`config.mk`:
```
export PLATFORM = asap7
export DESIGN_NAME = tmds_par2ser_10to2
export DESIGN_NICKNAME = d
export VERILOG_FILES = /design/src/rtl/tmds_par2ser_10to2.sv
export SDC_FILE = /design/constraint.sdc
export NUM_CORES = 1
export LEC_CHECK = 0
export BUFFER_PORTS_ARGS = -buffer_cell BUFx2_ASAP7_75t_R
export CORE_UTILIZATION = 40
export CORNER = TC
export DETAILED_ROUTE_END_ITERATION = 10
export GPL_TIMING_DRIVEN = 0
export HOLD_SLACK_MARGIN = 2.0
export PLACE_DENSITY = 0.57
export SETUP_SLACK_MARGIN = 40.0
export SLEW_MARGIN = 40
export SYNTH_ARGS = -nofsm -noshare
export SYNTH_HDL_FRONTEND = slang
export SYNTH_SLANG_ARGS = --single-unit
export TNS_END_PERCENT = 30
```
`constraint.sdc`:
```
# times in ps, capacitances in fF
create_clock -name clk -period 540 [get_ports clk]
set_clock_uncertainty 15 [all_clocks]
set_input_delay 27 -clock clk [delete_from_list [all_inputs] [get_ports clk]]
set_output_delay 27 -clock clk [all_outputs]
set_load 2 [all_outputs]
```
`src/rtl/tmds_par2ser_10to2.sv`:
```
// 10:2 TMDS gearbox: one-deep buffer + per-lane shift registers; bypass symbol shows bits[1:0] the cycle after the phase-4 edge.
// Backpressure: sym_ready drops on phases 0..3 while the holding buffer is full; starvation inserts IDLE_SYM.
module tmds_par2ser_10to2 #(
  parameter int          CHANNELS = 3,
  parameter logic [9:0]  IDLE_SYM = 10'b1101010100,
  parameter logic [9:0]  CLK_SYM  = 10'b0000011111
) (
  input  logic                    clk,
  input  logic                    rst,
  input  logic                    sym_valid,
  output logic                    sym_ready,
  input  logic [10*CHANNELS-1:0]  sym_data,
  output logic [CHANNELS:0]       dout_h,
  output logic [CHANNELS:0]       dout_l,
  output logic                    dout_oe,
  output logic [2:0]              phase,
  output logic                    underflow,
  input  logic                    underflow_clr
);

  logic [2:0]               phase_q;
  logic                     buf_full;
  logic [10*CHANNELS-1:0]   buf_dat;
  logic [CHANNELS:0][9:0]   shreg;
  logic                     oe_q;
  logic                     uf_q;
  logic                     last;
  logic                     accept;
  logic                     uf_set;

  assign last      = (phase_q == 3'd4);
  assign sym_ready = !buf_full | last;
  assign accept    = sym_valid & sym_ready;
  // An idle slot only counts as underflow once the link is live.
  assign uf_set    = last & !buf_full & !sym_valid & oe_q;

  always_ff @(posedge clk) begin
    if (rst) begin
      phase_q  <= 3'd0;
      buf_full <= 1'b0;
      buf_dat  <= '0;
      oe_q     <= 1'b0;
      uf_q     <= 1'b0;
      for (int n = 0; n < CHANNELS; n++) shreg[n] <= IDLE_SYM;
      shreg[CHANNELS] <= CLK_SYM;
    end else begin
      uf_q <= uf_set | (uf_q & !underflow_clr);
      if (last) begin
        phase_q         <= 3'd0;
        shreg[CHANNELS] <= CLK_SYM;
        if (buf_full) begin
          for (int n = 0; n < CHANNELS; n++) shreg[n] <= buf_dat[10*n +: 10];
          oe_q     <= 1'b1;
          buf_full <= accept;
          if (accept) buf_dat <= sym_data;
        end else if (accept) begin
          for (int n = 0; n < CHANNELS; n++) shreg[n] <= sym_data[10*n +: 10];
          oe_q <= 1'b1;
        end else begin
          for (int n = 0; n < CHANNELS; n++) shreg[n] <= IDLE_SYM;
        end
      end else begin
        phase_q <= phase_q + 3'd1;
        for (int n = 0; n <= CHANNELS; n++) shreg[n] <= shreg[n] >> 2;
        if (accept) begin
          buf_full <= 1'b1;
          buf_dat  <= sym_data;
        end
      end
    end
  end

  for (genvar n = 0; n <= CHANNELS; n++) begin : g_lane
    assign dout_h[n] = shreg[n][0];
    assign dout_l[n] = shreg[n][1];
  end

  assign dout_oe   = oe_q;
  assign phase     = phase_q;
  assign underflow = uf_q;

endmodule

```
==> run_summary.xml, run 1 <==
<?xml version="1.0" encoding="UTF-8"?>
<metrics>
  <group name="cts">
    <metric name="numClockSinks" unit="">69</metric>
    <metric name="cts_made_buffers" unit="">9</metric>
    <metric name="h_tree_level_count" unit="">3</metric>
    <metric name="postCtsSetupRepairBufs" unit="">0</metric>
    <metric name="tritoncts_clock_tree" unit="">built</metric>
    <metric name="clkSlewWorstSetupHoldPaths" unit="ps">21</metric>
    <metric name="cts-root-buf" unit="">BUFx4</metric>
    <metric name="worst_skew_pair.late_latency" unit="ps">64</metric>
    <metric name="max-clock-path-buffers" unit="">2</metric>
  </group>
  <group name="sta">
    <metric name="worst_rel_slew_slack" unit="%">79.97</metric>
    <metric name="drv_slew" unit="">0</metric>
    <metric name="tightest_slew" unit="ps">64.11</metric>
    <metric name="min_clock_period_post_route" unit="ps">339.0</metric>
    <metric name="final-hold-violation-count" unit="">0</metric>
    <metric name="timing.setup.tns" unit="ps">0</metric>
    <metric name="setup_repair_after_global_routing_missed_its_margin" unit="">false</metric>
    <metric name="finalSetupViolCount" unit="">0</metric>
    <metric name="max_freq" unit="GHz">2.950</metric>
    <metric name="timing.final.crit_share" unit="%">62.77</metric>
  </group>
  <group name="placed_design">
    <metric name="dp.final_hpwl" unit="um">697.3</metric>
    <metric name="finalWeightedCongestion" unit="">0.5389</metric>
    <metric name="numPortBuffers" unit="">46</metric>
  </group>
  <group name="layout">
    <metric name="area.growth.synth_to_final" unit="%">24.34</metric>
    <metric name="antenna_cells" unit="">0</metric>
    <metric name="nNetsFinal" unit="">488</metric>
    <metric name="final.fill_count" unit="">600</metric>
    <metric name="layout-drive-gt1-share" unit="%">44.66</metric>
    <metric name="area_of_the_multi_input_gates" unit="um^2">22.02</metric>
    <metric name="register_area" unit="um^2">20.12</metric>
  </group>
  <group name="global_route">
    <metric name="groute.layer.m4.usage" unit="%">2.549</metric>
    <metric name="m3_usage" unit="%">15.67</metric>
    <metric name="grt_pass1_wl" unit="um">1697</metric>
    <metric name="grt_start_max_net_pins" unit="">11</metric>
    <metric name="via_count_of_the_first_global_routing_pass" unit="">3353</metric>
    <metric name="grt.overflow.total" unit="">0</metric>
    <metric name="grt.busiest_layer" unit="">M2</metric>
    <metric name="global_route_track_usage_on_m2" unit="%">19.47</metric>
    <metric name="globalRouteTotalUtil" unit="%">8.356</metric>
  </group>
  <group name="die">
    <metric name="io_pins" unit="">48</metric>
    <metric name="num_rows" unit="">40</metric>
    <metric name="core-area" unit="um^2">117.2</metric>
    <metric name="dieArea" unit="um^2">167.2</metric>
    <metric name="floorplan.initialDensity" unit="%">40.78</metric>
    <metric name="dieWidth" unit="um">12.93</metric>
    <metric name="die_height" unit="um">12.93</metric>
  </group>
  <group name="route">
    <metric name="m4_wirelength" unit="um">85</metric>
    <metric name="avgViaCountPerCell" unit="">6.440</metric>
    <metric name="antenna_left" unit="">0</metric>
    <metric name="wl_m2" unit="um">449</metric>
    <metric name="drt_wl_total" unit="um">1079</metric>
    <metric name="num_vias" unit="">3471</metric>
    <metric name="detailroute.wirelength.m3" unit="um">502</metric>
    <metric name="wl_per_cell" unit="um">2.002</metric>
    <metric name="drt_iter0_drc" unit="">72</metric>
    <metric name="drt_pass1_iterations" unit="">4</metric>
    <metric name="drcViolationCount" unit="">0</metric>
  </group>
  <group name="power_and_ir_drop">
    <metric name="power_density" unit="mW/mm^2">6093</metric>
    <metric name="power.ir.vdd_worst" unit="V">0.002996</metric>
    <metric name="p_seq_share" unit="%">49.0</metric>
    <metric name="switching_share" unit="%">28.38</metric>
    <metric name="combinational_share_of_power" unit="%">22.3</metric>
    <metric name="total_leakage_power" unit="nW">46.48</metric>
    <metric name="power" unit="W">0.0003622</metric>
    <metric name="clock_power_share" unit="%">28.7</metric>
    <metric name="switching_component_of_the_power" unit="W">0.0001028</metric>
    <metric name="p_int" unit="W">0.0002593</metric>
  </group>
  <group name="worst_setup_path">
    <metric name="worstPathCellList" unit="">INVx1 &gt; OR3x1 &gt; BUFx3 &gt; BUFx3 &gt; NAND2x1 &gt; BUFx2</metric>
    <metric name="arrival" unit="ps">297</metric>
    <metric name="crit_fanout" unit="">10</metric>
    <metric name="r2r_slack" unit="ps">270</metric>
    <metric name="cpMostUsedCell" unit="">BUFx3</metric>
    <metric name="timing_worst_setup_path_type" unit="">reg -&gt; out</metric>
    <metric name="cp_data_required_time" unit="ps">498</metric>
    <metric name="cpPeakStageDelay" unit="ps">68</metric>
    <metric name="timing.critical_path.to_type" unit="">output pin</metric>
    <metric name="cp-start-kind" unit="">register</metric>
    <metric name="timing.critical_path.slowest_stage_cell" unit="">DFFHQNx1</metric>
  </group>
  <group name="yosys">
    <metric name="synth_fa_ha_area_share" unit="%">0.2745</metric>
    <metric name="yosys-top-cells-count" unit="">DFFHQNx1 (69), INVx1 (44), NOR2x1 (34)</metric>
    <metric name="post_synth_instance_area" unit="um^2">47.81</metric>
    <metric name="synth-async-reset-ratio" unit="%">0</metric>
    <metric name="synth_top_area_share" unit="%">42.09</metric>
    <metric name="netlist.top_cell.by_area" unit="">DFFHQNx1</metric>
    <metric name="synthXorXnorAreaFrac" unit="%">1.037</metric>
    <metric name="post_synth_and_or_nand_nor_area_fraction" unit="%">16.74</metric>
    <metric name="ys_types" unit="">24</metric>
    <metric name="synth_comb_area_leader" unit="">compound AO/OA/AOI/OAI gates</metric>
    <metric name="postSynthCellCount" unit="">338</metric>
    <metric name="synth.avg_cell_area" unit="um^2">0.1414</metric>
    <metric name="ys_ff_latch" unit="">69</metric>
    <metric name="synth_compound_area_share" unit="%">28.00</metric>
    <metric name="commonest_register_cell_after_synthesis" unit="">DFFHQNx1</metric>
    <metric name="ys_seq_area_share" unit="%">42.09</metric>
    <metric name="synth_nets" unit="">372</metric>
    <metric name="yosys.cell_count.top_type" unit="">DFFHQNx1</metric>
    <metric name="synth.area.top_cells" unit="">DFFHQNx1 (42%), AOI221x1 (13%), NOR2x1 (6.2%), OA211x2 (6.1%), AOI211x1 (5.5%)</metric>
    <metric name="yosysWarnings" unit="">1</metric>
  </group>
  <group name="flow_run">
    <metric name="max_cap_violations" unit="">0</metric>
  </group>
  <group name="hold_path">
    <metric name="min-delay-path-class" unit="">in -&gt; reg</metric>
  </group>
  <group name="run_status">
    <metric name="outcome" unit="">finished clean</metric>
  </group>
</metrics>
-- critical path, delay by kind of cell, from the launching register on --
kind,cells,cell delay (ps)
flip-flops,1,68
buffers and inverters,4,116
AND/OR/NAND/NOR,2,48
-- per-layer routing --
metal | up-vias | share of wire (%)
M1 | 1397 | -
M2 | 1850 | 42
M3 | 178 | 47
M4 | 42 | 7.9
M5 | 2 | 3.8
M6 | 2 | 0
M7 | - | 0
-- stage by stage --
step / area [um^2] / setup WS (ps) / util [%] / hold slack (ps) / cells
floorplan: 47.81 / 297.8 / - / 24.94 / 338
global placement: 53.49 / 272.5 / 45.63 / 31.32 / 464
detailed placement: 53.49 / 272.4 / 45.63 / 31.50 / 464
CTS: 59.37 / 198.8 / 50.65 / 3.711 / 538
global route: 59.44 / 187.1 / 50.71 / 7.423 / 539
finish: 59.44 / 201.0 / 50.71 / 9.183 / 539
-- cell usage in the layout (no fill, tap or decap) --
master      n
AOI221x1   30
OR3x1      20
AOI211x1   15
NAND2x1     3
BUFx3       5
OR5x1       1
NOR2x1     34
BUFx4f      3
XOR2x2      2
OA21x2      4
AND4x1      1
AND3x1     23
BUFx4       9
INVx2       2
OA211x2    25
AO21x1      7
BUFx2     136
DFFHQNx1   69
BUFx6f      7
INVx4       1
XNOR2x1     1
INVx1      44
AOI21x1     6
AND2x2      9
MAJx2       1
BUFx10      1
-- registers in the layout, indices dropped and copies added (netlist names) --
signal,cells
buf_dat,30
shreg,26
dout_h,4
dout_l,3
phase,3
buf_full,1
dout_oe,1
underflow,1
-- logic make-up after synthesis --
kind of cell,count (synthesis)
AOI/OAI and AO/OA,87
DFF,69
and+or+nand+nor,91
xor gates and xnor gates,3
buffers and inverters,87
adders and majority gates,1
-- timing repair --
action,in CTS,in global routing
hold endpoints to repair,36,1
resized for setup,0,0
setup endpoints to repair,0,0
hold buffers,58,1
-- cell type report --
type                       count  area share (%)
clock buffer                  16           2.772
timing repair buffer         105           12.88
buffer                        40           5.960
sequential                    69           33.85
multi-input combinational    182           37.04
tap                           80           3.924
inverter                      47           3.581
-- worst paths after layout --
check / endpoint / depth (start not counted) / from
hold reg to reg: shreg[32] / 1 / shreg[33]
setup / recovery: sym_ready / 6 / phase[0]
setup reg to reg: underflow / 7 / phase[2]
hold / removal: buf_dat[19] / 5 / sym_data[19]
-- power groups by stage --
stage          Sequential [W]  Combinational (W)  Clock (W)
2_1_floorplan        0.000182          0.0000573          0
3_3_place_gp         0.000183          0.0000737          0
3_5_place_dp         0.000183          0.0000740          0
4_1_cts              0.000178          0.0000813   0.000105
5_1_grt              0.000178          0.0000857   0.000110
6_report             0.000178          0.0000808   0.000104
Power figures use the tool's default switching activity.
==> run 2, diff against run 1 <==
--- a/config.mk
+++ b/config.mk
@@ -11,7 +11,7 @@
 export DETAILED_ROUTE_END_ITERATION = 10
 export GPL_TIMING_DRIVEN = 0
 export HOLD_SLACK_MARGIN = 2.0
-export PLACE_DENSITY = 0.57
+export PLACE_DENSITY = 0.6
 export SETUP_SLACK_MARGIN = 40.0
 export SLEW_MARGIN = 40
 export SYNTH_ARGS = -nofsm -noshare
==> constraint.sdc (replaced) <==
# times in ps, capacitances in fF
create_clock -name clk -period 310 [get_ports clk]
set_clock_uncertainty 15 [all_clocks]
set_input_delay 15.5 -clock clk [delete_from_list [all_inputs] [get_ports clk]]
set_output_delay 15.5 -clock clk [all_outputs]
set_load 2 [all_outputs]
==> run 2 against run 1 <==
First-iteration DRC count fell by 4.2%. Final area is 9.4% higher. Hold slack lost 4.9 ps. Final cell count up 12%. Via count up 9.7%. Global-route usage is 0.23 points higher. Register-to-register slack got worse by 220 ps. Non-clock buffer count increased by 64. Largest cell class unchanged.
==> run_summary.xml, run 2 (synthesis gave the netlist of run 1 again) <==
<?xml version="1.0" encoding="UTF-8"?>
<metrics>
  <group name="sta">
    <metric name="drv_slew" unit="">0</metric>
    <metric name="setup_repair_after_global_routing_missed_its_margin" unit="">true</metric>
    <metric name="max_freq" unit="GHz">3.760</metric>
    <metric name="min_clock_period_post_route" unit="ps">266.0</metric>
    <metric name="finalSetupViolCount" unit="">0</metric>
    <metric name="timing.setup.tns" unit="ps">0</metric>
    <metric name="timing.final.crit_share" unit="%">85.80</metric>
    <metric name="final-hold-violation-count" unit="">0</metric>
    <metric name="worst_rel_slew_slack" unit="%">80.61</metric>
    <metric name="tightest_slew" unit="ps">62.06</metric>
    <metric name="worst_hold_slack" unit="ps">4.241</metric>
  </group>
  <group name="route">
    <metric name="detailroute.wirelength.m3" unit="um">545</metric>
    <metric name="drcViolationCount" unit="">0</metric>
    <metric name="wl_m2" unit="um">451</metric>
    <metric name="avgViaCountPerCell" unit="">6.315</metric>
    <metric name="m4_wirelength" unit="um">91</metric>
    <metric name="wl_per_cell" unit="um">1.876</metric>
    <metric name="drt_wl_total" unit="um">1131</metric>
    <metric name="antenna_left" unit="">0</metric>
    <metric name="num_vias" unit="">3808</metric>
    <metric name="drt_pass1_iterations" unit="">3</metric>
    <metric name="drt_iter0_drc" unit="">69</metric>
  </group>
  <group name="die">
    <metric name="dieArea" unit="um^2">167.2</metric>
    <metric name="floorplan.initialDensity" unit="%">40.78</metric>
    <metric name="core-area" unit="um^2">117.2</metric>
    <metric name="die_height" unit="um">12.93</metric>
    <metric name="io_pins" unit="">48</metric>
    <metric name="num_rows" unit="">40</metric>
    <metric name="dieWidth" unit="um">12.93</metric>
  </group>
  <group name="global_route">
    <metric name="grt_pass1_wl" unit="um">1792</metric>
    <metric name="grt.overflow.total" unit="">0</metric>
    <metric name="globalRouteTotalUtil" unit="%">8.581</metric>
    <metric name="grt_start_max_net_pins" unit="">13</metric>
    <metric name="via_count_of_the_first_global_routing_pass" unit="">3692</metric>
  </group>
  <group name="layout">
    <metric name="postLayoutCoreUtil" unit="%">55.47</metric>
    <metric name="antenna_cells" unit="">0</metric>
    <metric name="layout-drive-gt1-share" unit="%">52.01</metric>
    <metric name="max_flop_register" unit="">buf_dat</metric>
    <metric name="most-common-layout-cells" unit="">BUFx2 (178), DFFHQNx1 (69), INVx1 (42)</metric>
    <metric name="area.growth.synth_to_final" unit="%">36.02</metric>
    <metric name="nNetsFinal" unit="">552</metric>
    <metric name="final_area" unit="um^2">65.03</metric>
    <metric name="final_common_cell" unit="">BUFx2</metric>
    <metric name="largest_register_ff_count" unit="">30</metric>
  </group>
  <group name="placed_design">
    <metric name="dp.final_hpwl" unit="um">691.5</metric>
    <metric name="place_area" unit="um^2">53.49</metric>
    <metric name="numPortBuffers" unit="">46</metric>
    <metric name="finalWeightedCongestion" unit="">0.5369</metric>
  </group>
  <group name="cts">
    <metric name="h_tree_level_count" unit="">3</metric>
    <metric name="worst_skew_pair.late_latency" unit="ps">63</metric>
    <metric name="cts_made_buffers" unit="">9</metric>
    <metric name="max-clock-path-buffers" unit="">2</metric>
    <metric name="tritoncts_clock_tree" unit="">built</metric>
    <metric name="clkSlewWorstSetupHoldPaths" unit="ps">25</metric>
    <metric name="numClockSinks" unit="">69</metric>
    <metric name="cts-root-buf" unit="">BUFx4</metric>
  </group>
  <group name="worst_setup_path">
    <metric name="arrival" unit="ps">235</metric>
    <metric name="cp-startpoint" unit="">phase[0]</metric>
    <metric name="worstReg2RegStart" unit="">phase[2]</metric>
    <metric name="cp_data_required_time" unit="ps">280</metric>
    <metric name="r2r_slack" unit="ps">47</metric>
    <metric name="crit_fanout" unit="">2</metric>
    <metric name="timing.critical_path.to_type" unit="">output pin</metric>
    <metric name="timing_worst_setup_path_type" unit="">reg -&gt; out</metric>
    <metric name="cp-start-kind" unit="">register</metric>
  </group>
  <group name="power_and_ir_drop">
    <metric name="total_leakage_power" unit="nW">54.11</metric>
    <metric name="power.ir.vdd_worst" unit="V">0.004260</metric>
    <metric name="power_density" unit="mW/mm^2">10480</metric>
    <metric name="power" unit="W">0.0006812</metric>
  </group>
  <group name="hold_path">
    <metric name="min-delay-path-class" unit="">in -&gt; reg</metric>
    <metric name="hp-start" unit="">rst</metric>
  </group>
  <group name="run_status">
    <metric name="outcome" unit="">finished clean</metric>
  </group>
  <group name="flow_run">
    <metric name="max_cap_violations" unit="">0</metric>
  </group>
</metrics>
run 2: changes by cell type in the layout (fill, tap and decap cells not counted):
cell,previous run,this run
BUFx10,1,0
BUFx2,136,178
BUFx24,0,1
BUFx3,5,18
BUFx6f,7,12
INVx1,44,42
INVx2,2,3
INVx3,0,4
INVx5,0,1
NAND2x1,3,2
NAND2x2,0,1
run 2: worst paths after layout:
path / endpoint / depth (start not counted)
setup / recovery: sym_ready / 6
hold / removal: phase[0] / 4
setup reg to reg: buf_dat[11] / 8
hold reg to reg: shreg[32] / 1
run 2: layout make-up:
class	instances	area, um^2
timing repair buffer	169	12.76
fill	620	52.20
tap	80	2.333
clock buffer	12	1.589
multi-input combinational	182	22.07
sequential	69	20.12
inverter	47	2.172
buffer	40	3.660
clock inverter	4	0.3208
run 2: worst max-delay path, cell delays in order, from the launching register on:
cell	delay (ps)
DFFHQNx1	61
INVx2	11
OR3x1	32
BUFx6f	20
BUFx6f	18
NAND2x2	10
BUFx6f	18
run 2: report_power, final:
part	internal, W	total (W)	leakage, nW	switching (W)
clock network	0.000102	0.000204	2.42	0.000102
registers	0.000295	0.000308	15.6	0.0000137
logic	0.0000876	0.000169	36.1	0.0000815
run 2: repair_timing:
action / CTS / global route
endpoints found under the hold margin: 57 / 4
pin swaps: 0 / 1
setup buffers: 6 / 11
hold buffers: 102 / 4
setup endpoints to repair: 1 / 17
resized for setup: 7 / 3
run 2: layer usage:
| layer | up-vias | part of all wire [%] | global-route usage [%] |
|---|---|---|---|
| M2 | 2042 | 40 | 19.43 |
| M6 | 0 | 0 | 0 |
| M7 | - | 0 | 0 |
| M5 | 0 | 3.7 | 2.907 |
| M1 | 1524 | - | - |
| M3 | 202 | 48 | 17.19 |
| M4 | 40 | 8.0 | 2.381 |
run 2: stage by stage:
step,instances,worst slack (ps)
final,603,44.01
after global routing,603,35.31
after CTS,588,40.22
after detailed placement,464,50.45
after global placement,464,51.50
after floorplan,338,67.75
==> run 3, diff against run 2 <==
--- a/config.mk
+++ b/config.mk
@@ -6,6 +6,7 @@
 export NUM_CORES = 1
 export LEC_CHECK = 0
 export BUFFER_PORTS_ARGS = -buffer_cell BUFx2_ASAP7_75t_R
+export CORE_ASPECT_RATIO = 1.4
 export CORE_UTILIZATION = 40
 export CORNER = TC
 export DETAILED_ROUTE_END_ITERATION = 10
==> run 3 against run 2 <==
Hold slack better by 0.050 ps. Die area up 0.37%. Sequential cell count did not move. Core utilization grew 0.27 points. Final cell count is 0.66% higher. Critical path depth stayed put. Clock power is 15% higher. Power increased by 3.8%. First-iteration DRC count is 87% higher. Via count down 0.97%. Sequential share of layout area barely moved. Maximum frequency grew 0.32%. Critical path type unchanged. Critical endpoint unchanged. Largest cell class unchanged. Largest power group unchanged.
==> run_summary.xml, run 3 (synthesis gave the netlist of run 1 again) <==
<?xml version="1.0" encoding="UTF-8"?>
<metrics>
  <group name="run_status">
    <metric name="outcome" unit="">finished clean</metric>
  </group>
  <group name="cts">
    <metric name="h_tree_level_count" unit="">3</metric>
    <metric name="cts_made_buffers" unit="">9</metric>
    <metric name="worst_skew_pair.late_latency" unit="ps">64</metric>
    <metric name="clkSlewWorstSetupHoldPaths" unit="ps">22</metric>
    <metric name="cts-root-buf" unit="">BUFx4</metric>
    <metric name="numClockSinks" unit="">69</metric>
    <metric name="tritoncts_clock_tree" unit="">built</metric>
    <metric name="max-clock-path-buffers" unit="">2</metric>
  </group>
  <group name="route">
    <metric name="m4_wirelength" unit="um">84</metric>
    <metric name="detailroute.wirelength.m3" unit="um">576</metric>
    <metric name="drt_wl_total" unit="um">1125</metric>
    <metric name="drt_pass1_iterations" unit="">4</metric>
    <metric name="num_vias" unit="">3771</metric>
    <metric name="drt_iter0_drc" unit="">129</metric>
    <metric name="wl_per_cell" unit="um">1.853</metric>
    <metric name="avgViaCountPerCell" unit="">6.213</metric>
    <metric name="wl_m2" unit="um">423</metric>
    <metric name="drcViolationCount" unit="">0</metric>
    <metric name="antenna_left" unit="">0</metric>
  </group>
  <group name="sta">
    <metric name="timing.setup.tns" unit="ps">0</metric>
    <metric name="min_clock_period_post_route" unit="ps">265.1</metric>
    <metric name="worst_rel_slew_slack" unit="%">78.82</metric>
    <metric name="tightest_slew" unit="ps">67.76</metric>
    <metric name="final-hold-violation-count" unit="">0</metric>
    <metric name="finalSetupViolCount" unit="">0</metric>
    <metric name="drv_slew" unit="">0</metric>
    <metric name="setup_repair_after_global_routing_missed_its_margin" unit="">true</metric>
    <metric name="timing.final.crit_share" unit="%">85.53</metric>
    <metric name="max_freq" unit="GHz">3.772</metric>
  </group>
  <group name="global_route">
    <metric name="grt_start_max_net_pins" unit="">12</metric>
    <metric name="globalRouteTotalUtil" unit="%">8.521</metric>
    <metric name="grt_pass1_wl" unit="um">1784</metric>
    <metric name="grt.overflow.total" unit="">0</metric>
    <metric name="via_count_of_the_first_global_routing_pass" unit="">3698</metric>
  </group>
  <group name="layout">
    <metric name="layout-drive-gt1-share" unit="%">51.07</metric>
    <metric name="area.growth.synth_to_final" unit="%">35.83</metric>
    <metric name="antenna_cells" unit="">0</metric>
    <metric name="most-common-layout-cells" unit="">BUFx2 (174), DFFHQNx1 (69), INVx1 (42)</metric>
    <metric name="final_area" unit="um^2">64.94</metric>
    <metric name="max_flop_register" unit="">buf_dat</metric>
    <metric name="final_common_cell" unit="">BUFx2</metric>
    <metric name="largest_register_ff_count" unit="">30</metric>
    <metric name="nNetsFinal" unit="">542</metric>
  </group>
  <group name="hold_path">
    <metric name="min-delay-path-class" unit="">in -&gt; reg</metric>
  </group>
  <group name="worst_setup_path">
    <metric name="arrival" unit="ps">235</metric>
    <metric name="cp-start-kind" unit="">register</metric>
    <metric name="timing.critical_path.to_type" unit="">output pin</metric>
    <metric name="crit_fanout" unit="">2</metric>
    <metric name="timing_worst_setup_path_type" unit="">reg -&gt; out</metric>
    <metric name="cp_data_required_time" unit="ps">280</metric>
  </group>
  <group name="flow_run">
    <metric name="max_cap_violations" unit="">0</metric>
  </group>
  <group name="die">
    <metric name="dieArea" unit="um^2">167.9</metric>
    <metric name="floorplan.initialDensity" unit="%">41.04</metric>
    <metric name="dieWidth" unit="um">11.24</metric>
    <metric name="io_pins" unit="">48</metric>
    <metric name="core-area" unit="um^2">116.5</metric>
    <metric name="num_rows" unit="">47</metric>
    <metric name="die_height" unit="um">14.94</metric>
  </group>
  <group name="placed_design">
    <metric name="numPortBuffers" unit="">46</metric>
    <metric name="place_area" unit="um^2">53.90</metric>
    <metric name="finalWeightedCongestion" unit="">0.5340</metric>
    <metric name="dp.final_hpwl" unit="um">706.3</metric>
  </group>
  <group name="power_and_ir_drop">
    <metric name="total_leakage_power" unit="nW">53.67</metric>
    <metric name="power_density" unit="mW/mm^2">10890</metric>
    <metric name="power.ir.vdd_worst" unit="V">0.003727</metric>
    <metric name="power" unit="W">0.0007071</metric>
  </group>
</metrics>
run 3: changes by cell type in the layout (fill, tap and decap cells not counted), moves of 2 or more:
cell    change
BUFx2       -4
BUFx6f      -4
BUFx10      +3
INVx3       -3
BUFx3       -2
run 3: worst paths after layout:
check                from          end  slack [ps]  depth (start not counted)
min reg2reg     shreg[33]    shreg[32]          30                          1
max reg2reg      phase[2]  buf_dat[14]          46                          8
max              phase[1]    sym_ready          45                          6
min          sym_data[15]  buf_dat[15]           4                          5
run 3: power by group:
part | internal (W) | switching, W
logic | 0.0000833 | 0.0000802
clock network | 0.000139 | 0.0000963
registers | 0.000295 | 0.0000134
run 3: area by class of cell:
type                            count  area [um^2]
Multi-Input combinational cell    182        22.07
Fill cell                         619        51.55
Sequential cell                    69        20.12
Buffer                             40        3.776
Timing Repair Buffer              159        11.78
Clock buffer                       16        2.274
Tap cell                           94        2.741
Inverter                           47        2.172
run 3: through the flow:
stage                     hold slack [ps]  util [%]  cells  worst slack (ps)
final                               4.292     55.74    607             44.87
after global routing                2.872     55.74    607             37.16
after CTS                           2.394     55.36    602             41.61
after detailed placement            32.64     46.27    478             48.32
after global placement              31.85     46.27    478             48.72
after floorplan                     13.44         -    338             67.75
run 3: metal layers:
| layer | GRT usage, % | up-vias | share of wire, % |
|---|---|---|---|
| M1 | - | 1505 | - |
| M2 | 18.29 | 2031 | 38 |
| M3 | 17.61 | 195 | 51 |
| M4 | 1.926 | 40 | 7.5 |
| M5 | 3.524 | 0 | 3.6 |
| M6 | 0 | 0 | 0 |
| M7 | 0 | - | 0 |
run 3: repair_timing:
item | 4_1_cts | 5_1_grt
endpoints found under the setup margin | 1 | 7
gates cloned | 0 | 0
endpoints found under the hold margin | 57 | 0
pin swaps | 1 | 0
resized for setup | 10 | 1
hold buffers | 101 | 0
setup buffers | 7 | 5
run 3: critical path: stages (launching register included):
cell      delay (ps)
DFFHQNx1          61
INVx2             11
OR3x1             30
BUFx6f            21
BUFx12f           18
NAND2x2            9
BUFx3             20
